This design was run with modified .lib files in place of the original ASAP7 PDK's. Gate delays, capacitances and power were changed (see the excerpt below), so these are not the results of the original ASAP7. The PDK's .lef, .gds and wire RC files are unchanged.

<file path="src/rtl/alu_pkg.sv">
// Shared definitions for the sequential ALU: opcode map, FSM states,
// flag bit positions and opcode classification helpers.
package alu_pkg;

  // Opcode map; 0x00-0x0F match the original combinational ALU
  localparam logic [4:0] OP_ADDU = 5'h00;
  localparam logic [4:0] OP_ADDS = 5'h01;
  localparam logic [4:0] OP_SUBU = 5'h02;
  localparam logic [4:0] OP_SUBS = 5'h03;
  localparam logic [4:0] OP_MULU = 5'h04;
  localparam logic [4:0] OP_MULS = 5'h05;
  localparam logic [4:0] OP_DIVU = 5'h06;
  localparam logic [4:0] OP_DIVS = 5'h07;
  localparam logic [4:0] OP_AND  = 5'h08;
  localparam logic [4:0] OP_OR   = 5'h09;
  localparam logic [4:0] OP_XOR  = 5'h0A;
  localparam logic [4:0] OP_NOTA = 5'h0B;
  localparam logic [4:0] OP_SHR  = 5'h0C;
  localparam logic [4:0] OP_SHL  = 5'h0D;
  localparam logic [4:0] OP_ROR  = 5'h0E;
  localparam logic [4:0] OP_ROL  = 5'h0F;
  localparam logic [4:0] OP_SAR  = 5'h10;
  localparam logic [4:0] OP_REMU = 5'h11;
  localparam logic [4:0] OP_REMS = 5'h12;
  localparam logic [4:0] OP_SLTS = 5'h13;
  localparam logic [4:0] OP_SLTU = 5'h14;

  // Control FSM states
  typedef enum logic [1:0] {
    ST_IDLE = 2'd0,
    ST_ITER = 2'd1,
    ST_FIX  = 2'd2,
    ST_DONE = 2'd3
  } state_t;

  // Bit positions inside the flags vector {illegal, div0, ovf, neg, zero}
  localparam int FLAG_ZERO    = 0;
  localparam int FLAG_NEG     = 1;
  localparam int FLAG_OVF     = 2;
  localparam int FLAG_DIV0    = 3;
  localparam int FLAG_ILLEGAL = 4;

  // Ops that need the multi-cycle multiply/divide engine
  function automatic logic is_iterative(input logic [4:0] op);
    case (op)
      OP_MULU, OP_MULS, OP_DIVU, OP_DIVS, OP_REMU, OP_REMS: is_iterative = 1'b1;
      default:                                              is_iterative = 1'b0;
    endcase
  endfunction

  // Ops that run the divider (quotient or remainder)
  function automatic logic is_div_type(input logic [4:0] op);
    case (op)
      OP_DIVU, OP_DIVS, OP_REMU, OP_REMS: is_div_type = 1'b1;
      default:                            is_div_type = 1'b0;
    endcase
  endfunction

  // Iterative ops whose operands are two's complement and need sign fixing
  function automatic logic is_signed_md(input logic [4:0] op);
    case (op)
      OP_MULS, OP_DIVS, OP_REMS: is_signed_md = 1'b1;
      default:                   is_signed_md = 1'b0;
    endcase
  endfunction

endpackage

</file>
<file path="src/rtl/seq_muldiv_core.sv">
// Iterative unsigned engine: shift-add multiply or restoring divide on
// operand magnitudes. One step per clock, WIDTH steps after a load.
// lo/hi hold product low/high halves, or quotient/remainder.
module seq_muldiv_core
  import alu_pkg::*;
#(
  parameter int WIDTH = 32
) (
  input  logic             clk,
  input  logic             rst_n,
  input  logic             load,
  input  logic             mode,
  input  logic [WIDTH-1:0] mag_a,
  input  logic [WIDTH-1:0] mag_b,
  output logic             last,
  output logic [WIDTH-1:0] lo,
  output logic [WIDTH-1:0] hi
);

  localparam int SHW = $clog2(WIDTH);

  logic [WIDTH-1:0] lo_q;
  logic [WIDTH-1:0] hi_q;
  logic [WIDTH-1:0] den_q;
  logic             mode_q;
  logic             running;
  logic [SHW-1:0]   cnt;

  logic [WIDTH:0]   mul_sum;
  logic [WIDTH:0]   div_shift;
  logic [WIDTH:0]   div_trial;
  logic [WIDTH-1:0] lo_n;
  logic [WIDTH-1:0] hi_n;

  // Multiply adds the multiplicand into the high half when the current
  // multiplier bit is set; the carry is kept so the right shift loses nothing.
  assign mul_sum   = {1'b0, hi_q} + (lo_q[0] ? {1'b0, den_q} : '0);
  // Divide shifts the next dividend bit into the partial remainder and
  // trial-subtracts the divisor; a borrow means the subtraction is undone.
  assign div_shift = {hi_q, lo_q[WIDTH-1]};
  assign div_trial = div_shift - {1'b0, den_q};

  // One iteration step of whichever algorithm was loaded
  always_comb begin
    lo_n = lo_q;
    hi_n = hi_q;
    if (mode_q) begin
      if (!div_trial[WIDTH]) begin
        hi_n = div_trial[WIDTH-1:0];
        lo_n = {lo_q[WIDTH-2:0], 1'b1};
      end else begin
        hi_n = div_shift[WIDTH-1:0];
        lo_n = {lo_q[WIDTH-2:0], 1'b0};
      end
    end else begin
      hi_n = mul_sum[WIDTH:1];
      lo_n = {mul_sum[0], lo_q[WIDTH-1:1]};
    end
  end

  // Load operands, then step WIDTH times and stop
  always_ff @(posedge clk or negedge rst_n) begin
    if (!rst_n) begin
      lo_q    <= '0;
      hi_q    <= '0;
      den_q   <= '0;
      mode_q  <= 1'b0;
      running <= 1'b0;
      cnt     <= '0;
    end else if (load) begin
      lo_q    <= mag_a;
      hi_q    <= '0;
      den_q   <= mag_b;
      mode_q  <= mode;
      running <= 1'b1;
      cnt     <= '0;
    end else if (running) begin
      lo_q <= lo_n;
      hi_q <= hi_n;
      cnt  <= cnt + SHW'(1);
      if (&cnt) begin
        running <= 1'b0;
      end
    end
  end

  assign last = running & (&cnt);
  assign lo   = lo_q;
  assign hi   = hi_q;

endmodule

</file>
<file path="src/rtl/seq_alu.sv">
// Clocked ALU between register file and writeback. Single-cycle ops finish
// one cycle after accept; multiply/divide/remainder use the iterative core
// followed by a sign-correction cycle. Results and flags are held until
// the next done pulse.
module seq_alu
  import alu_pkg::*;
#(
  parameter int WIDTH = 32
) (
  input  logic             clk,
  input  logic             rst_n,
  input  logic             start,
  input  logic [4:0]       op,
  input  logic [WIDTH-1:0] a,
  input  logic [WIDTH-1:0] b,
  output logic             busy,
  output logic             done,
  output logic [WIDTH-1:0] result,
  output logic [WIDTH-1:0] result_hi,
  output logic [4:0]       flags
);

  localparam int               SHW     = $clog2(WIDTH);
  localparam logic [WIDTH-1:0] MIN_VAL = {1'b1, {(WIDTH-1){1'b0}}};
  localparam logic [SHW:0]     WIDTH_S = (SHW+1)'(WIDTH);

  state_t state;
  state_t next_state;

  logic             accept;
  logic             in_div_zero;
  logic             core_load;
  logic             core_last;
  logic [WIDTH-1:0] mag_a_in;
  logic [WIDTH-1:0] mag_b_in;
  logic [WIDTH-1:0] core_lo;
  logic [WIDTH-1:0] core_hi;

  logic [4:0]       op_q;
  logic [WIDTH-1:0] a_q;
  logic [WIDTH-1:0] b_q;
  logic [WIDTH-1:0] fix_lo;
  logic [WIDTH-1:0] fix_hi;

  logic [2*WIDTH-1:0] core_prod;
  logic [2*WIDTH-1:0] core_prod_neg;
  logic               res_sign_neg;

  logic [WIDTH:0]   add_full;
  logic [WIDTH:0]   sub_full;
  logic             add_sovf;
  logic             sub_sovf;
  logic [SHW-1:0]   sh_amt;
  logic [SHW:0]     sh_inv;
  logic             sh_big;
  logic             b_zero;

  logic [WIDTH-1:0] fin_res;
  logic [WIDTH-1:0] fin_hi;
  logic [4:0]       fin_flags;
  logic             f_ovf;
  logic             f_div0;
  logic             f_illegal;

  // A start is only taken while idle; division by zero bypasses the engine
  assign accept      = (state == ST_IDLE) && start;
  assign in_div_zero = is_div_type(op) && (b == '0);
  assign core_load   = accept && is_iterative(op) && !in_div_zero;
  assign mag_a_in    = (is_signed_md(op) && a[WIDTH-1]) ? -a : a;
  assign mag_b_in    = (is_signed_md(op) && b[WIDTH-1]) ? -b : b;
  assign busy        = (state != ST_IDLE);

  seq_muldiv_core #(.WIDTH(WIDTH)) u_core (
    .clk   (clk),
    .rst_n (rst_n),
    .load  (core_load),
    .mode  (is_div_type(op)),
    .mag_a (mag_a_in),
    .mag_b (mag_b_in),
    .last  (core_last),
    .lo    (core_lo),
    .hi    (core_hi)
  );

  // FSM state register
  always_ff @(posedge clk or negedge rst_n) begin
    if (!rst_n) begin
      state <= ST_IDLE;
    end else begin
      state <= next_state;
    end
  end

  // Next-state logic: IDLE -> (ITER -> FIX ->) DONE -> IDLE
  always_comb begin
    next_state = state;
    case (state)
      ST_IDLE: begin
        if (start) begin
          next_state = (is_iterative(op) && !in_div_zero) ? ST_ITER : ST_DONE;
        end
      end
      ST_ITER: begin
        if (core_last) begin
          next_state = ST_FIX;
        end
      end
      ST_FIX:  next_state = ST_DONE;
      ST_DONE: next_state = ST_IDLE;
      default: next_state = ST_IDLE;
    endcase
  end

  // Capture op and operands on the accepting edge only
  always_ff @(posedge clk or negedge rst_n) begin
    if (!rst_n) begin
      op_q <= '0;
      a_q  <= '0;
      b_q  <= '0;
    end else if (accept) begin
      op_q <= op;
      a_q  <= a;
      b_q  <= b;
    end
  end

  assign core_prod     = {core_hi, core_lo};
  assign core_prod_neg = -core_prod;
  assign res_sign_neg  = a_q[WIDTH-1] ^ b_q[WIDTH-1];

  // Sign correction of the engine's magnitude results during FIX
  always_ff @(posedge clk or negedge rst_n) begin
    if (!rst_n) begin
      fix_lo <= '0;
      fix_hi <= '0;
    end else if (state == ST_FIX) begin
      case (op_q)
        OP_MULS: begin
          {fix_hi, fix_lo} <= res_sign_neg ? core_prod_neg : core_prod;
        end
        OP_DIVS, OP_REMS: begin
          fix_lo <= res_sign_neg ? -core_lo : core_lo;
          fix_hi <= a_q[WIDTH-1] ? -core_hi : core_hi;
        end
        default: begin
          fix_lo <= core_lo;
          fix_hi <= core_hi;
        end
      endcase
    end
  end

  assign add_full = {1'b0, a_q} + {1'b0, b_q};
  assign sub_full = {1'b0, a_q} - {1'b0, b_q};
  assign add_sovf = (a_q[WIDTH-1] == b_q[WIDTH-1]) && (add_full[WIDTH-1] != a_q[WIDTH-1]);
  assign sub_sovf = (a_q[WIDTH-1] != b_q[WIDTH-1]) && (sub_full[WIDTH-1] != a_q[WIDTH-1]);
  assign sh_amt   = b_q[SHW-1:0];
  assign sh_inv   = WIDTH_S - {1'b0, sh_amt};
  assign sh_big   = |b_q[WIDTH-1:SHW];
  assign b_zero   = (b_q == '0);

  // Final result, high half and flags presented to the output registers in DONE
  always_comb begin
    fin_res   = '0;
    fin_hi    = '0;
    f_ovf     = 1'b0;
    f_div0    = 1'b0;
    f_illegal = 1'b0;
    case (op_q)
      OP_ADDU: begin
        fin_res = add_full[WIDTH-1:0];
        f_ovf   = add_full[WIDTH];
      end
      OP_ADDS: begin
        fin_res = add_full[WIDTH-1:0];
        f_ovf   = add_sovf;
      end
      OP_SUBU: begin
        fin_res = sub_full[WIDTH-1:0];
        f_ovf   = sub_full[WIDTH];
      end
      OP_SUBS: begin
        fin_res = sub_full[WIDTH-1:0];
        f_ovf   = sub_sovf;
      end
      OP_MULU: begin
        fin_res = fix_lo;
        fin_hi  = fix_hi;
        f_ovf   = (fix_hi != '0);
      end
      OP_MULS: begin
        fin_res = fix_lo;
        fin_hi  = fix_hi;
        f_ovf   = (fix_hi != {WIDTH{fix_lo[WIDTH-1]}});
      end
      OP_DIVU, OP_DIVS: begin
        if (b_zero) begin
          fin_res = '1;
          fin_hi  = a_q;
          f_div0  = 1'b1;
        end else begin
          fin_res = fix_lo;
          fin_hi  = fix_hi;
          f_ovf   = (op_q == OP_DIVS) && (a_q == MIN_VAL) && (&b_q);
        end
      end
      OP_REMU, OP_REMS: begin
        if (b_zero) begin
          fin_res = a_q;
          f_div0  = 1'b1;
        end else begin
          fin_res = fix_hi;
        end
      end
      OP_AND:  fin_res = a_q & b_q;
      OP_OR:   fin_res = a_q | b_q;
      OP_XOR:  fin_res = a_q ^ b_q;
      OP_NOTA: fin_res = ~a_q;
      OP_SHR:  fin_res = sh_big ? '0 : (a_q >> sh_amt);
      OP_SHL:  fin_res = sh_big ? '0 : (a_q << sh_amt);
      OP_ROR:  fin_res = (a_q >> sh_amt) | (a_q << sh_inv);
      OP_ROL:  fin_res = (a_q << sh_amt) | (a_q >> sh_inv);
      OP_SAR:  fin_res = sh_big ? {WIDTH{a_q[WIDTH-1]}} : $unsigned($signed(a_q) >>> sh_amt);
      OP_SLTS: fin_res = {{(WIDTH-1){1'b0}}, ($signed(a_q) < $signed(b_q))};
      OP_SLTU: fin_res = {{(WIDTH-1){1'b0}}, (a_q < b_q)};
      default: f_illegal = 1'b1;
    endcase
    fin_flags               = '0;
    fin_flags[FLAG_ZERO]    = (fin_res == '0);
    fin_flags[FLAG_NEG]     = fin_res[WIDTH-1];
    fin_flags[FLAG_OVF]     = f_ovf;
    fin_flags[FLAG_DIV0]    = f_div0;
    fin_flags[FLAG_ILLEGAL] = f_illegal;
  end

  // Output registers: load in DONE and pulse done for exactly one cycle
  always_ff @(posedge clk or negedge rst_n) begin
    if (!rst_n) begin
      done      <= 1'b0;
      result    <= '0;
      result_hi <= '0;
      flags     <= '0;
    end else begin
      done <= (state == ST_DONE);
      if (state == ST_DONE) begin
        result    <= fin_res;
        result_hi <= fin_hi;
        flags     <= fin_flags;
      end
    end
  end

endmodule

</file>
<file path="config.mk">
export PLATFORM = asap7
export DESIGN_NAME = seq_alu
export DESIGN_NICKNAME = d
export VERILOG_FILES = /design/src/rtl/alu_pkg.sv /design/src/rtl/seq_muldiv_core.sv /design/src/rtl/seq_alu.sv
export SDC_FILE = /design/constraint.sdc
export NUM_CORES = 2
export LEC_CHECK = 0
export ABC_CLOCK_PERIOD_IN_PS = 1415
export BUFFER_PORTS_ARGS = -buffer_cell BUFx2_ASAP7_75t_R
export CELL_PAD_IN_SITES_DETAIL_PLACEMENT = 1
export CELL_PAD_IN_SITES_GLOBAL_PLACEMENT = 2
export CORE_UTILIZATION = 42
export CORNER = TC
export CTS_CLUSTER_SIZE = 8
export DETAILED_ROUTE_END_ITERATION = 16
export PLACE_DENSITY = 0.95
export SYNTH_ARGS = -nofsm -noshare
export SYNTH_HDL_FRONTEND = slang
export SYNTH_HIERARCHICAL = 1
export SYNTH_MINIMUM_KEEP_SIZE = 0
export SYNTH_SLANG_ARGS = --single-unit
export TC_NLDM_LIB_FILES = /design/modified/asap7sc7p5t_AO_RVT_TT_nldm_211120.lib /design/modified/asap7sc7p5t_INVBUF_RVT_TT_nldm_220122.lib /design/modified/asap7sc7p5t_OA_RVT_TT_nldm_211120.lib /design/modified/asap7sc7p5t_SIMPLE_RVT_TT_nldm_211120.lib /design/modified/asap7sc7p5t_SEQ_RVT_TT_nldm_220123.lib
</file>
<file path="constraint.sdc">
# times in ps, capacitances in fF
create_clock -name clk -period 1415 [get_ports clk]
set_input_delay 70.75 -clock clk [delete_from_list [all_inputs] [get_ports clk]]
set_output_delay 70.75 -clock clk [all_outputs]
set_load 2 [all_outputs]
</file>
<file path="asap7_excerpts/config.mk">
# From asap7/config.mk (excerpt)
# A value set with ?= is a default, which the design's own settings replace.
export DONT_USE_CELLS          = *x1p*_ASAP7* *xp*_ASAP7*
export DONT_USE_CELLS          += SDF* ICG*
export PLACE_DENSITY ?= 0.60
export MIN_ROUTING_LAYER       ?= M2
export MIN_CLK_ROUTING_LAYER   ?= M4
export MAX_ROUTING_LAYER       ?= M7
</file>
<file path="asap7_excerpts/tech.lef">
# From asap7/lef/asap7_tech_1x_201209.lef (excerpt)
LAYER M1
  TYPE ROUTING ;
  DIRECTION VERTICAL ;
  PITCH 0.036 ;
  WIDTH 0.018 ;
END M1
LAYER M2
  TYPE ROUTING ;
  DIRECTION HORIZONTAL ;
  WIDTH 0.018 ;
  PITCH 0.045 0.036 ;
END M2
LAYER M3
  TYPE ROUTING ;
  DIRECTION VERTICAL ;
  PITCH 0.036 ;
  WIDTH 0.018 ;
END M3
LAYER M4
  TYPE ROUTING ;
  DIRECTION HORIZONTAL ;
  PITCH 0.048 ;
  WIDTH 0.024 ;
END M4
LAYER M5
  TYPE ROUTING ;
  DIRECTION VERTICAL ;
  PITCH 0.048 ;
  WIDTH 0.024 ;
END M5
LAYER M6
  TYPE ROUTING ;
  DIRECTION HORIZONTAL ;
  PITCH 0.064 ;
  WIDTH 0.032 ;
END M6
LAYER M7
  TYPE ROUTING ;
  DIRECTION VERTICAL ;
  PITCH 0.064 ;
  WIDTH 0.032 ;
  TYPE ROUTING ;
  DIRECTION VERTICAL ;
END M7
# From asap7/lef/asap7sc7p5t_28_R_1x_220121a.lef (excerpt)
SITE asap7sc7p5t
  CLASS CORE ;
  SIZE 0.054 BY 0.270 ;
END asap7sc7p5t
</file>
<file path="asap7_excerpts/setRC.tcl">
# From asap7/setRC.tcl (excerpt)
# kohm/um and fF/um, for estimates until the routed wires are extracted.
set_layer_rc -layer M2 -resistance 4.62311E-02 -capacitance 1.84542E-01
set_layer_rc -layer M3 -resistance 3.63251E-02 -capacitance 1.53955E-01
set_layer_rc -layer M4 -resistance 2.03083E-02 -capacitance 1.89434E-01
set_layer_rc -layer M5 -resistance 1.93005E-02 -capacitance 1.71593E-01
set_layer_rc -layer M6 -resistance 1.18619E-02 -capacitance 1.76146E-01
set_layer_rc -layer M7 -resistance 1.25311E-02 -capacitance 1.47030E-01
set_wire_rc -signal -resistance 3.23151E-02 -capacitance 1.73323E-01
set_wire_rc -clock -resistance 5.13971E-02 -capacitance 1.44549E-01
</file>
<file path="asap7_excerpts/modified/cells.lib">
/* Modified .lib (not the original ASAP7 values) */
/* An excerpt, not the whole library; the values are the modified ones that the flow read. Cells:
   for some kinds of gate, the type with the most instances after synthesis. It also covers part of
   the worst setup path after synthesis. Some of that path's arcs have their delay table, with only
   the index points near the path's slews and loads. Where several tables fit an arc's edges, the
   slowest sets its delay; tables that set no delay on this path are left out. Further tables are
   examples, with their first few index points only. Units and nominal conditions, the same in each
   file, are given once. Everything else is left out. */
/* /design/modified/asap7sc7p5t_AO_RVT_TT_nldm_211120.lib (modified) */
library (asap7sc7p5t_AO_RVT_TT_nldm_211120) {
  delay_model : table_lookup;
  capacitive_load_unit (1,ff);
  leakage_power_unit : "1pW";
  time_unit : "1ps";
  voltage_unit : "1V";
  nom_voltage : 0.7;
  lu_table_template (delay_template_7x7_x1) {
    variable_1 : input_net_transition;
    variable_2 : total_output_net_capacitance;
  }
  power_lut_template (power_template_7x7_x1) {
    variable_1 : input_transition_time;
    variable_2 : total_output_net_capacitance;
  }
  cell (AO21x1_ASAP7_75t_R) {
    area : 0.08748;
    leakage_power () {
      value : 80.0798;
    }
    pin (Y) {
      direction : output;
      function : "(A1 * A2) + (B)";
      internal_power () {
        related_pin : "B";
        when : "(!A1 * !A2)";
        rise_power (power_template_7x7_x1) {
          index_1 ("5, 10, 20");
          index_2 ("0.72, 1.44, 2.88");
          values ( \
            "0.0970291, 0.100921, 0.104107", \
            "0.0930355, 0.0967075, 0.100011", \
            "0.0891226, 0.0922173, 0.0963859" \
          );
        }
      }
    }
    pin (A1) {
      direction : input;
      capacitance : 0.45594;
    }
    pin (A2) {
      direction : input;
      capacitance : 0.467416;
    }
    pin (B) {
      direction : input;
      capacitance : 0.468004;
    }
  }
  cell (AO32x1_ASAP7_75t_R) {
    area : 0.11664;
    pin (Y) {
      direction : output;
      function : "(A1 * A2 * A3) + (B1 * B2)";
      timing () {
        related_pin : "B1";
        timing_sense : positive_unate;
        timing_type : combinational;
        when : "(A1 * A2 * !A3 * B2)";
        cell_fall (delay_template_7x7_x1) {
          index_1 ("20, 40");
          index_2 ("0.72, 1.44, 2.88");
          values ( \
            "51.2915, 56.7228, 65.7653", \
            "61.604, 67.0133, 75.9181" \
          );
        }
      }
    }
    pin (A1) {
      direction : input;
      capacitance : 0.411967;
    }
    pin (A2) {
      direction : input;
      capacitance : 0.341835;
    }
    pin (A3) {
      direction : input;
      capacitance : 0.381568;
    }
    pin (B1) {
      direction : input;
      capacitance : 0.363302;
    }
    pin (B2) {
      direction : input;
      capacitance : 0.328929;
    }
  }
}
/* /design/modified/asap7sc7p5t_INVBUF_RVT_TT_nldm_220122.lib (modified) */
library (asap7sc7p5t_INVBUF_RVT_TT_nldm_211120) {
  lu_table_template (delay_template_7x7_x1) {
    variable_1 : input_net_transition;
    variable_2 : total_output_net_capacitance;
  }
  cell (BUFx2_ASAP7_75t_R) {
    area : 0.0729;
    leakage_power () {
      value : 103.684;
    }
    pin (Y) {
      direction : output;
      function : "A";
    }
    pin (A) {
      direction : input;
      capacitance : 0.448794;
    }
  }
  cell (BUFx3_ASAP7_75t_R) {
    area : 0.08748;
    pin (Y) {
      direction : output;
      function : "A";
      timing () {
        related_pin : "A";
        timing_sense : positive_unate;
        timing_type : combinational;
        cell_rise (delay_template_7x7_x1) {
          index_1 ("40, 80, 160");
          index_2 ("2.88, 5.76, 11.52");
          values ( \
            "46.5945, 53.667, 66.7785", \
            "58.5284, 65.6664, 78.7881", \
            "74.406, 81.9446, 95.0959" \
          );
        }
      }
    }
    pin (A) {
      direction : input;
      capacitance : 0.528856;
    }
  }
  cell (INVx1_ASAP7_75t_R) {
    area : 0.04374;
    leakage_power () {
      value : 24.0446;
    }
    pin (Y) {
      direction : output;
      function : "!A";
      timing () {
        related_pin : "A";
        timing_sense : negative_unate;
        timing_type : combinational;
        cell_rise (delay_template_7x7_x1) {
          index_1 ("20, 40, 80");
          index_2 ("1.44, 2.88, 5.76");
          values ( \
            "16.3374, 22.6461, 34.7295", \
            "22.1475, 30.2126, 42.7592", \
            "30.0919, 41.4525, 58.122" \
          );
        }
      }
    }
    pin (A) {
      direction : input;
      capacitance : 0.681921;
    }
  }
}
/* /design/modified/asap7sc7p5t_OA_RVT_TT_nldm_211120.lib (modified) */
library (asap7sc7p5t_OA_RVT_TT_nldm_211120) {
  lu_table_template (delay_template_7x7_x1) {
    variable_1 : input_net_transition;
    variable_2 : total_output_net_capacitance;
  }
  power_lut_template (power_template_7x7_x1) {
    variable_1 : input_transition_time;
    variable_2 : total_output_net_capacitance;
  }
  cell (OA21x2_ASAP7_75t_R) {
    area : 0.10206;
    leakage_power () {
      value : 96.0239;
    }
    pin (Y) {
      direction : output;
      function : "(A1 * B) + (A2 * B)";
      timing () {
        related_pin : "A2";
        timing_sense : positive_unate;
        timing_type : combinational;
        cell_fall (delay_template_7x7_x1) {
          index_1 ("10, 20, 40");
          index_2 ("1.44, 2.88, 5.76");
          values ( \
            "29.1308, 33.1497, 39.7917", \
            "32.7855, 36.8029, 43.4618", \
            "39.7671, 43.8076, 50.4948" \
          );
        }
      }
      internal_power () {
        related_pin : "B";
        when : "(!A1 * A2)";
        rise_power (power_template_7x7_x1) {
          index_1 ("5, 10");
          index_2 ("1.44, 2.88, 5.76");
          values ( \
            "0.135589, 0.142142, 0.148789", \
            "0.132699, 0.139053, 0.145871" \
          );
        }
      }
    }
    pin (A1) {
      direction : input;
      capacitance : 0.621246;
    }
    pin (A2) {
      direction : input;
      capacitance : 0.655078;
    }
    pin (B) {
      direction : input;
      capacitance : 0.641372;
    }
  }
}
/* /design/modified/asap7sc7p5t_SIMPLE_RVT_TT_nldm_211120.lib (modified) */
library (asap7sc7p5t_SIMPLE_RVT_TT_nldm_211120) {
  lu_table_template (delay_template_7x7_x1) {
    variable_1 : input_net_transition;
    variable_2 : total_output_net_capacitance;
  }
  cell (AND2x2_ASAP7_75t_R) {
    area : 0.08748;
    leakage_power () {
      value : 76.3909;
    }
    pin (Y) {
      direction : output;
      function : "(A * B)";
      timing () {
        related_pin : "A";
        timing_sense : positive_unate;
        timing_type : combinational;
        cell_rise (delay_template_7x7_x1) {
          index_1 ("5, 10");
          index_2 ("1.44, 2.88, 5.76");
          values ( \
            "20.2102, 23.937, 30.4119", \
            "21.47, 25.1856, 31.6854" \
          );
        }
      }
    }
    pin (A) {
      direction : input;
      capacitance : 0.425327;
    }
    pin (B) {
      direction : input;
      capacitance : 0.463163;
    }
  }
  cell (FAx1_ASAP7_75t_R) {
    area : 0.20412;
    pin (CON) {
      direction : output;
      function : "(!A * !B) + (!A * !CI) + (!B * !CI)";
      timing () {
        related_pin : "B";
        timing_sense : negative_unate;
        timing_type : combinational;
        when : "(A * !CI)";
        cell_fall (delay_template_7x7_x1) {
          index_1 ("40, 80, 160");
          index_2 ("1.44, 2.88");
          values ( \
            "53.4091, 68.1676", \
            "69.8655, 88.9255", \
            "91.1846, 116.91" \
          );
        }
      }
    }
    pin (SN) {
      direction : output;
      function : "(A * B * !CI) + (A * !B * CI) + (!A * B * CI) + (!A * !B * !CI)";
    }
    pin (A) {
      direction : input;
      capacitance : 1.88177;
    }
    pin (B) {
      direction : input;
      capacitance : 2.05661;
    }
    pin (CI) {
      direction : input;
      capacitance : 1.53929;
    }
  }
  cell (MAJx2_ASAP7_75t_R) {
    area : 0.13122;
    leakage_power () {
      value : 147.481;
    }
    pin (Y) {
      direction : output;
      function : "(A * B) + (A * C) + (B * C)";
    }
    pin (A) {
      direction : input;
      capacitance : 0.615547;
    }
    pin (B) {
      direction : input;
      capacitance : 1.16154;
    }
    pin (C) {
      direction : input;
      capacitance : 0.98778;
    }
  }
  cell (NAND2x1_ASAP7_75t_R) {
    area : 0.08748;
    leakage_power () {
      value : 56.566;
    }
    pin (Y) {
      direction : output;
      function : "(!A) + (!B)";
      timing () {
        related_pin : "A";
        timing_sense : negative_unate;
        timing_type : combinational;
        cell_rise (delay_template_7x7_x1) {
          index_1 ("10, 20");
          index_2 ("0.72, 1.44, 2.88");
          values ( \
            "14.1482, 17.7302, 24.472", \
            "18.4283, 21.9428, 28.7681" \
          );
        }
      }
    }
    pin (A) {
      direction : input;
      capacitance : 1.11891;
    }
    pin (B) {
      direction : input;
      capacitance : 1.11907;
    }
  }
  cell (NOR2x1_ASAP7_75t_R) {
    area : 0.08748;
    leakage_power () {
      value : 32.8251;
    }
    pin (Y) {
      direction : output;
      function : "(!A * !B)";
      timing () {
        related_pin : "A";
        timing_sense : negative_unate;
        timing_type : combinational;
        cell_rise (delay_template_7x7_x1) {
          index_1 ("5, 10");
          index_2 ("0.72, 1.44");
          values ( \
            "17.3778, 22.6311", \
            "20.1931, 25.4879" \
          );
        }
      }
    }
    pin (A) {
      direction : input;
      capacitance : 1.14155;
    }
    pin (B) {
      direction : input;
      capacitance : 1.15959;
    }
  }
  cell (OR3x1_ASAP7_75t_R) {
    area : 0.08748;
    leakage_power () {
      value : 79.0292;
    }
    pin (Y) {
      direction : output;
      function : "(A) + (B) + (C)";
      timing () {
        related_pin : "C";
        timing_sense : positive_unate;
        timing_type : combinational;
        cell_fall (delay_template_7x7_x1) {
          index_1 ("5, 10, 20");
          index_2 ("0.72, 1.44");
          values ( \
            "35.2304, 39.735", \
            "36.6332, 41.1652", \
            "39.2647, 43.7904" \
          );
        }
      }
    }
    pin (A) {
      direction : input;
      capacitance : 0.561934;
    }
    pin (B) {
      direction : input;
      capacitance : 0.525409;
    }
    pin (C) {
      direction : input;
      capacitance : 0.525681;
    }
  }
  cell (TIEHIx1_ASAP7_75t_R) {
    area : 0.04374;
    leakage_power () {
      value : 0.552405;
    }
    pin (H) {
      direction : output;
      function : "1";
    }
  }
  cell (XNOR2x2_ASAP7_75t_R) {
    area : 0.16038;
    leakage_power () {
      value : 193.96;
    }
    pin (Y) {
      direction : output;
      function : "(A * B) + (!A * !B)";
      timing () {
        related_pin : "A";
        timing_sense : positive_unate;
        timing_type : combinational;
        when : "B";
        cell_rise (delay_template_7x7_x1) {
          index_1 ("5, 10, 20");
          index_2 ("1.44, 2.88");
          values ( \
            "39.3256, 45.9624", \
            "41.3991, 48.035", \
            "45.4363, 52.0502" \
          );
        }
      }
    }
    pin (A) {
      direction : input;
      capacitance : 0.943475;
    }
    pin (B) {
      direction : input;
      capacitance : 0.912138;
    }
  }
}
/* /design/modified/asap7sc7p5t_SEQ_RVT_TT_nldm_220123.lib (modified) */
library (asap7sc7p5t_SEQ_RVT_TT_nldm_220123) {
  lu_table_template (delay_template_7x7) {
    variable_1 : input_net_transition;
    variable_2 : total_output_net_capacitance;
  }
  power_lut_template (passive_power_template_7x1) {
    variable_1 : input_transition_time;
  }
  cell (DFFASRHQNx1_ASAP7_75t_R) {
    area : 0.37908;
    leakage_power () {
      value : 245.272;
    }
    pin (QN) {
      direction : output;
      function : "IQN";
      timing () {
        related_pin : "CLK";
        timing_sense : non_unate;
        timing_type : rising_edge;
        cell_fall (delay_template_7x7) {
          index_1 ("5, 10, 20");
          index_2 ("0.72, 1.44, 2.88, 5.76");
          values ( \
            "90.5072, 100.57, 116.284, 139.516", \
            "93.4681, 103.554, 119.276, 142.508", \
            "99.2764, 109.365, 125.09, 148.326" \
          );
        }
      }
    }
    pin (CLK) {
      direction : input;
      capacitance : 0.430496;
      internal_power () {
        when : "(!D * !RESETN * !SETN * !QN)";
        rise_power (passive_power_template_7x1) {
          index_1 ("5, 10, 20");
          values ( \
            "0.234972, 0.232415, 0.228121" \
          );
        }
      }
    }
    pin (D) {
      direction : input;
      capacitance : 0.522361;
    }
    pin (RESETN) {
      direction : input;
      capacitance : 0.688005;
    }
    pin (SETN) {
      direction : input;
      capacitance : 1.00389;
    }
    ff (IQN,IQNN) {
      clear : "!SETN";
      clocked_on : "CLK";
      next_state : "!D";
      preset : "!RESETN";
    }
  }
}
</file>
(results with the modified .lib)
# [The excerpt's cells in the synthesized netlist]
[synth_cell_usage] cell_type="AO21x1" n=518 area_um2=45.315
[synth_cell_usage] cell_type="BUFx2" n=472 area_um2=34.409
[synth_cell_usage] cell_type="OA21x2" n=378 area_um2=38.579
[synth_cell_usage] cell_type="NAND2x1" n=331 area_um2=28.956
[synth_cell_usage] cell_type="DFFASRHQNx1" n=307 area_um2=116.378
[synth_cell_usage] cell_type="AND2x2" n=300 area_um2=26.244
[synth_cell_usage] cell_type="OR3x1" n=249 area_um2=21.783
[synth_cell_usage] cell_type="INVx1" n=249 area_um2=10.891
[synth_cell_usage] cell_type="NOR2x1" n=230 area_um2=20.120
[synth_cell_usage] cell_type="XNOR2x2" n=224 area_um2=35.925
[synth_cell_usage] cell_type="AO32x1" n=71 area_um2=8.281
[synth_cell_usage] cell_type="MAJx2" n=67 area_um2=8.792
[synth_cell_usage] cell_type="BUFx3" n=26 area_um2=2.274
[synth_cell_usage] cell_type="FAx1" n=3 area_um2=0.612
[synth_cell_usage] cell_type="TIEHIx1" n=2 area_um2=0.087
[synth_cell_usage] cell_type="types not in the excerpt (40)" n=1643 area_um2=203.989
[synth_cell_usage] cell_type="total" n=5070 area_um2=602.635

# [Slew, load and delay along the worst setup path after synthesis]
# No wires, ideal clock.
[synth_launch] path_type="register to register" launch_clk_at_ps=0.0
[synth_arcs] cell_type="DFFASRHQNx1" pins="CLK to QN" edges="rise to fall" in_slew_ps=0.0 fanout=4 load_fF=1.98 arc_delay_ps=103.5
[synth_arcs] cell_type="BUFx2" pins="A to Y" edges="fall to fall" in_slew_ps=54.8 fanout=10 load_fF=5.96 arc_delay_ps=70.6
[synth_arcs] cell_type="INVx1" pins="A to Y" edges="fall to rise" in_slew_ps=42.3 fanout=10 load_fF=4.67 arc_delay_ps=38.8
[synth_arcs] cell_type="BUFx2" pins="A to Y" edges="rise to rise" in_slew_ps=51.7 fanout=10 load_fF=5.45 arc_delay_ps=64.2
[synth_arcs] cell_type="BUFx2" pins="A to Y" edges="rise to rise" in_slew_ps=47.2 fanout=10 load_fF=5.85 arc_delay_ps=64.2
[synth_arcs] cell_type="BUFx3" pins="A to Y" edges="rise to rise" in_slew_ps=49.7 fanout=10 load_fF=8.05 arc_delay_ps=61.8
[synth_arcs] cell_type="FAx1" pins="B to CON" edges="rise to fall" in_slew_ps=47.1 fanout=3 load_fF=2.74 arc_delay_ps=70.4
[synth_arcs] cell_type="MAJx2" pins="C to Y" edges="fall to fall" in_slew_ps=89.9 fanout=2 load_fF=1.23 arc_delay_ps=78.1
[synth_arcs] cell_type="OA21x2" pins="A2 to Y" edges="fall to fall" in_slew_ps=22.1 fanout=2 load_fF=1.26 arc_delay_ps=33.0
[synth_arcs] cell_type="AO21x1" pins="A1 to Y" edges="fall to fall" in_slew_ps=12.6 fanout=3 load_fF=1.68 arc_delay_ps=41.0
[synth_arcs] cell_type="AO221x1" pins="B1 to Y" edges="fall to fall" in_slew_ps=25.4 fanout=2 load_fF=1.20 arc_delay_ps=55.0
[synth_arcs] cell_type="AO221x1" pins="B2 to Y" edges="fall to fall" in_slew_ps=24.5 fanout=3 load_fF=2.00 arc_delay_ps=61.3
[synth_arcs] cell_type="AO211x2" pins="A1 to Y" edges="fall to fall" in_slew_ps=32.7 fanout=2 load_fF=1.36 arc_delay_ps=45.7
[synth_arcs] cell_type="AO221x1" pins="B1 to Y" edges="fall to fall" in_slew_ps=16.8 fanout=3 load_fF=1.90 arc_delay_ps=56.0
[synth_arcs] cell_type="AO32x1" pins="B1 to Y" edges="fall to fall" in_slew_ps=31.6 fanout=1 load_fF=0.53 arc_delay_ps=55.8
[synth_arcs] cell_type="OR3x1" pins="C to Y" edges="fall to fall" in_slew_ps=17.7 fanout=1 load_fF=1.08 arc_delay_ps=40.9
[synth_arcs] cell_type="NAND2x1" pins="A to Y" edges="fall to rise" in_slew_ps=18.3 fanout=2 load_fF=1.20 arc_delay_ps=20.0
[synth_arcs] cell_type="AO32x1" pins="A1 to Y" edges="rise to rise" in_slew_ps=22.3 fanout=1 load_fF=0.45 arc_delay_ps=41.0
[synth_arcs] cell_type="BUFx2" pins="A to Y" edges="rise to rise" in_slew_ps=19.7 fanout=1 load_fF=0.52 arc_delay_ps=33.2
[synth_path_end] t_arrival_ps=1034.4 t_required_ps=1379.2 setup_slack_ps=344.7

(results with the modified .lib)
==> metrics.md <==
| Metric | Value |
|---|---|
| Max-cap violations | 0 |
| Final core utilization | 0.450 |
| CTS tree | done |
| Cell Pwr Density | approximately 7500 mW/mm² |
| Crit end category | flop |
| Worst path buffer plus inverter count | 1 |
| Synth Cell Area | 603 µm² |
| Final Power | between 4 and 5 mW |
| Worst-Margin Slew | 287 ps |
| Final net count | 5442 |
| Outcome | finished clean |
| Final hold viol count | 0 |
| Vias in the first global route | 48000 |
| CP dominant cell by count | AND5x1 |
| Placement Setup Slack | 189 ps |
| Worst hold path class | in2async |
| Max Fclk | 0.854 GHz |
| Clock network power share | 0.086 |
| DRT antenna net count | 0 |
| Detailed Route Iter0 Violations | 1700 |
| Detailed-route wire length | roughly 24 mm |
| Cells along the critical path | BUFx6f > AND3x1 > XNOR2x2 > NOR2x1 > OA211x2 > OR5x1 > OR4x1 > AOI221x1 > AND5x1 > AND5x1 > AND4x1 > AO32x1 |
| Static leakage | 335 nW |
| Post-DP Area | 610 µm² |
| GR peak layer | M2 |
| Fill cell count | around 9400 |
| Top cell type's share of synthesized area | 0.193 |
| Clk buf depth | 3 |
| Routability cong. | approximately 0.77 |
| Overflow after GRT | 0 |
| Number of H-tree levels | 2 |
| Sequential power share | 0.123 |
| Layout area overhead | 5.99% |
| WL/cell | 4.20 µm |
| Async SR Flop Fraction | 1.00 |
| Avg Cell Area, Syn | 0.119 µm² |
| Synthesized flop and latch total | 307 |
| Slowest Stage Delay on Critical Path | around 190 ps |
| Clock Tree Root | BUFx8 |
| Row count | 139 |
| Die ar. | 0.00159 mm² |
| M2 usage | 0.387 |
| Ant diodes | 0 |
| Reg clk slew, reported paths | 19 ps |
| Net Sw Frac | 0.487 |
| Multi-input logic area | 436 µm² |
| Detailed Place HPWL | about 18 mm |
| GR Util M4 | 0.0843 |
| GRT Resource Usage Total | 0.173 |
| Core area | approximately 0.0014 mm² |
| Synth warnings | 33 |
| Final setup margin | 243 ps |
| Max VDD drop | 2.36 mV |
| Grt M3 use | 0.330 |
| Most common cell in the synthesized netlist | AO21x1 |
| DRC Markers | 0 |
| CP required | 1546 ps |
| P_int | 2.45 mW |
| Die width | 39.9 µm |
| Worst-Skew Late Latency | 183 ps |
| Final Critical Period | approximately 1200 ps |
| Number of instances in the placed design | 5475 |
| Synth area leaders | DFFASRHQNx1 19%, AO21x1 7.5%, OA21x2 6.4%, XNOR2x2 6.0%, BUFx2 5.7% |
| Synth area leader | DFFASRHQNx1 |
| Fin crit share | 0.828 |
| Crit path DAT | 1302 ps |
| First-pass GRT wire length | 32.8 mm |
| RSZ-0062 raised after global routing | false |
| Top FF cell, synth | DFFASRHQNx1 |
| Skew final | 24.9 ps |
| Cell variety after synth | 55 |
| Setup violators final | 0 |
| Fraction of final layout cells sized beyond drive strength 1 | 0.409 |
| CP max-delay cell | XNOR2x2 |
| I/O pin count | 143 |
| Post-route cell area | 639 µm² |
| Total negative slack | 0 ps |
| Vias/cell | 10.0 |
| Largest net degree at the start of global routing | 82 |
| Slew HR | 0.104 |
| Max Slew Vio Count | 0 |
| Crit Path Max Fanout | 36 |
| Non-filler instance count after layout | 5718 |
| CP startpoint kind | flop |
| Post-synthesis sequential area ratio | 0.193 |
| Worst hold margin | 6.51 ps |
| Initial core utilization | 0.425 |
| Die height | 39.9 µm |
| Count of input and output buffers | 142 |
| Register area | 116 µm² |
| Synth Instances | 5070 |
| DR vias | 57400 |
| 1st-pass router iterations | 7 |
| Comb pwr share | 0.791 |
| Commonest cells post-synth | 518 x AO21x1, 472 x BUFx2, 378 x OA21x2 |
| TritonCTS Buffers | 44 |
| Sw power | around 2.3 mW |
| Postcts setup bufs | 0 |
| Setup CP Type | reg2reg |
| CTS Sinks | just over 300 |
| CP top delay family | simple AND/OR/NAND/NOR gates |
## flip-flops by register name, indices dropped and copies added (netlist names)
register        flops
u_core/cnt          5
u_core/running      1
u_core/mode_q       1
u_core/hi          32
u_core/den_q       32
u_core/lo          32
done                1
result_hi          32
result             31
flags               5
a_q                32
b_q                32
fix_hi             32
fix_lo             32
op_q                5
state               2
## cell usage in the layout, fill, tap and decap left out, types with 13 or more instances in the layout
master,netlist,layout
OAI21x1,87,87
OAI22x1,22,22
AND4x1,73,73
AND3x1,197,197
AO221x1,96,96
XNOR2x2,224,224
OR2x2,161,161
AO222x2,21,21
OR5x1,48,48
AO22x1,78,78
NAND2x1,331,331
TIEHIx1,2,307
INVx2,13,17
OR3x1,249,249
OA21x2,378,378
AO32x1,71,71
BUFx2,472,334
OR4x1,81,81
AOI211x1,40,40
AO21x1,518,517
INVx1,249,244
BUFx16f,0,39
MAJx2,67,67
AO211x2,32,32
NOR2x1,230,230
AND5x1,24,24
OA211x2,270,270
AND2x2,300,300
OA31x2,13,13
OA22x2,31,31
NOR3x1,15,15
BUFx6f,5,19
AOI22x1,38,38
XOR2x2,144,144
BUFx3,26,101
AOI21x1,89,89
DFFASRHQNx1,307,307
## tightest hold or removal path: stages
cell	delay (ps)
BUFx2	21
BUFx2	28
BUFx2	29
BUFx8	41
BUFx6f	69
## routing by layer
metal,vias up,routed length (µm)
M7,-,0
M6,0,74
M5,73,1130
M4,902,4650
M3,6622,10800
M2,31200,7320
M1,18600,-
## final cells by class
type | count | area share
clock buffer | 45 | 0.0211
clock inverter | 4 | 0.00173
inverter | 265 | 0.0188
multi-input combinational | 3987 | 0.683
sequential | 307 | 0.182
tap | 348 | 0.0159
tie | 307 | 0.0210
timing repair buffer | 455 | 0.0566
## what timing repair did
item                       in CTS  in global routing
hold endpoints to repair      193                  0
hold buffers                  194                  0
setup endpoints to repair       0                  0
## path summary, 6_finish.rpt
path | start | endpoint | slack, ps | cells after the start
min in group clk | a[8] | a_q[8]$_DFFE_PN0P_ | 15 | 4
hold reg to reg | result_hi[15]$_DFFE_PN0P_ | result_hi[15]$_DFFE_PN0P_ | 99 | 1
setup reg to reg | b_q[2]$_DFFE_PN0P_ | flags[0]$_DFFE_PN0P_ | 243 | 12
hold / removal | rst_n | op_q[2]$_DFFE_PN0P_ | 7 | 5
setup / recovery | b_q[2]$_DFFE_PN0P_ | flags[0]$_DFFE_PN0P_ | 243 | 12
max in group asynchronous | rst_n | result[3]$_DFFE_PN0P_ | 1121 | 6
## cell families after synthesis
logic type               synth area share
flip-flops                          0.193
XOR/XNOR                            0.100
AND/OR/NAND/NOR                     0.260
AO/OA/AOI/OAI                       0.348
other                            0.000145
adder cells (fa/ha/maj)            0.0156
buffers and inverters              0.0832
## power groups by stage
stage | Sequential (mW) | Clock, mW | Combinational [mW]
2_1_floorplan | 0.456 | 0 | 3.18
3_3_place_gp | 0.583 | 0 | 3.59
3_5_place_dp | 0.585 | 0 | 3.61
4_1_cts | 0.580 | 0.407 | 3.66
5_1_grt | 0.594 | 0.419 | 3.83
6_report | 0.589 | 0.409 | 3.78
No activity file was read; power rests on OpenSTA's default activity.
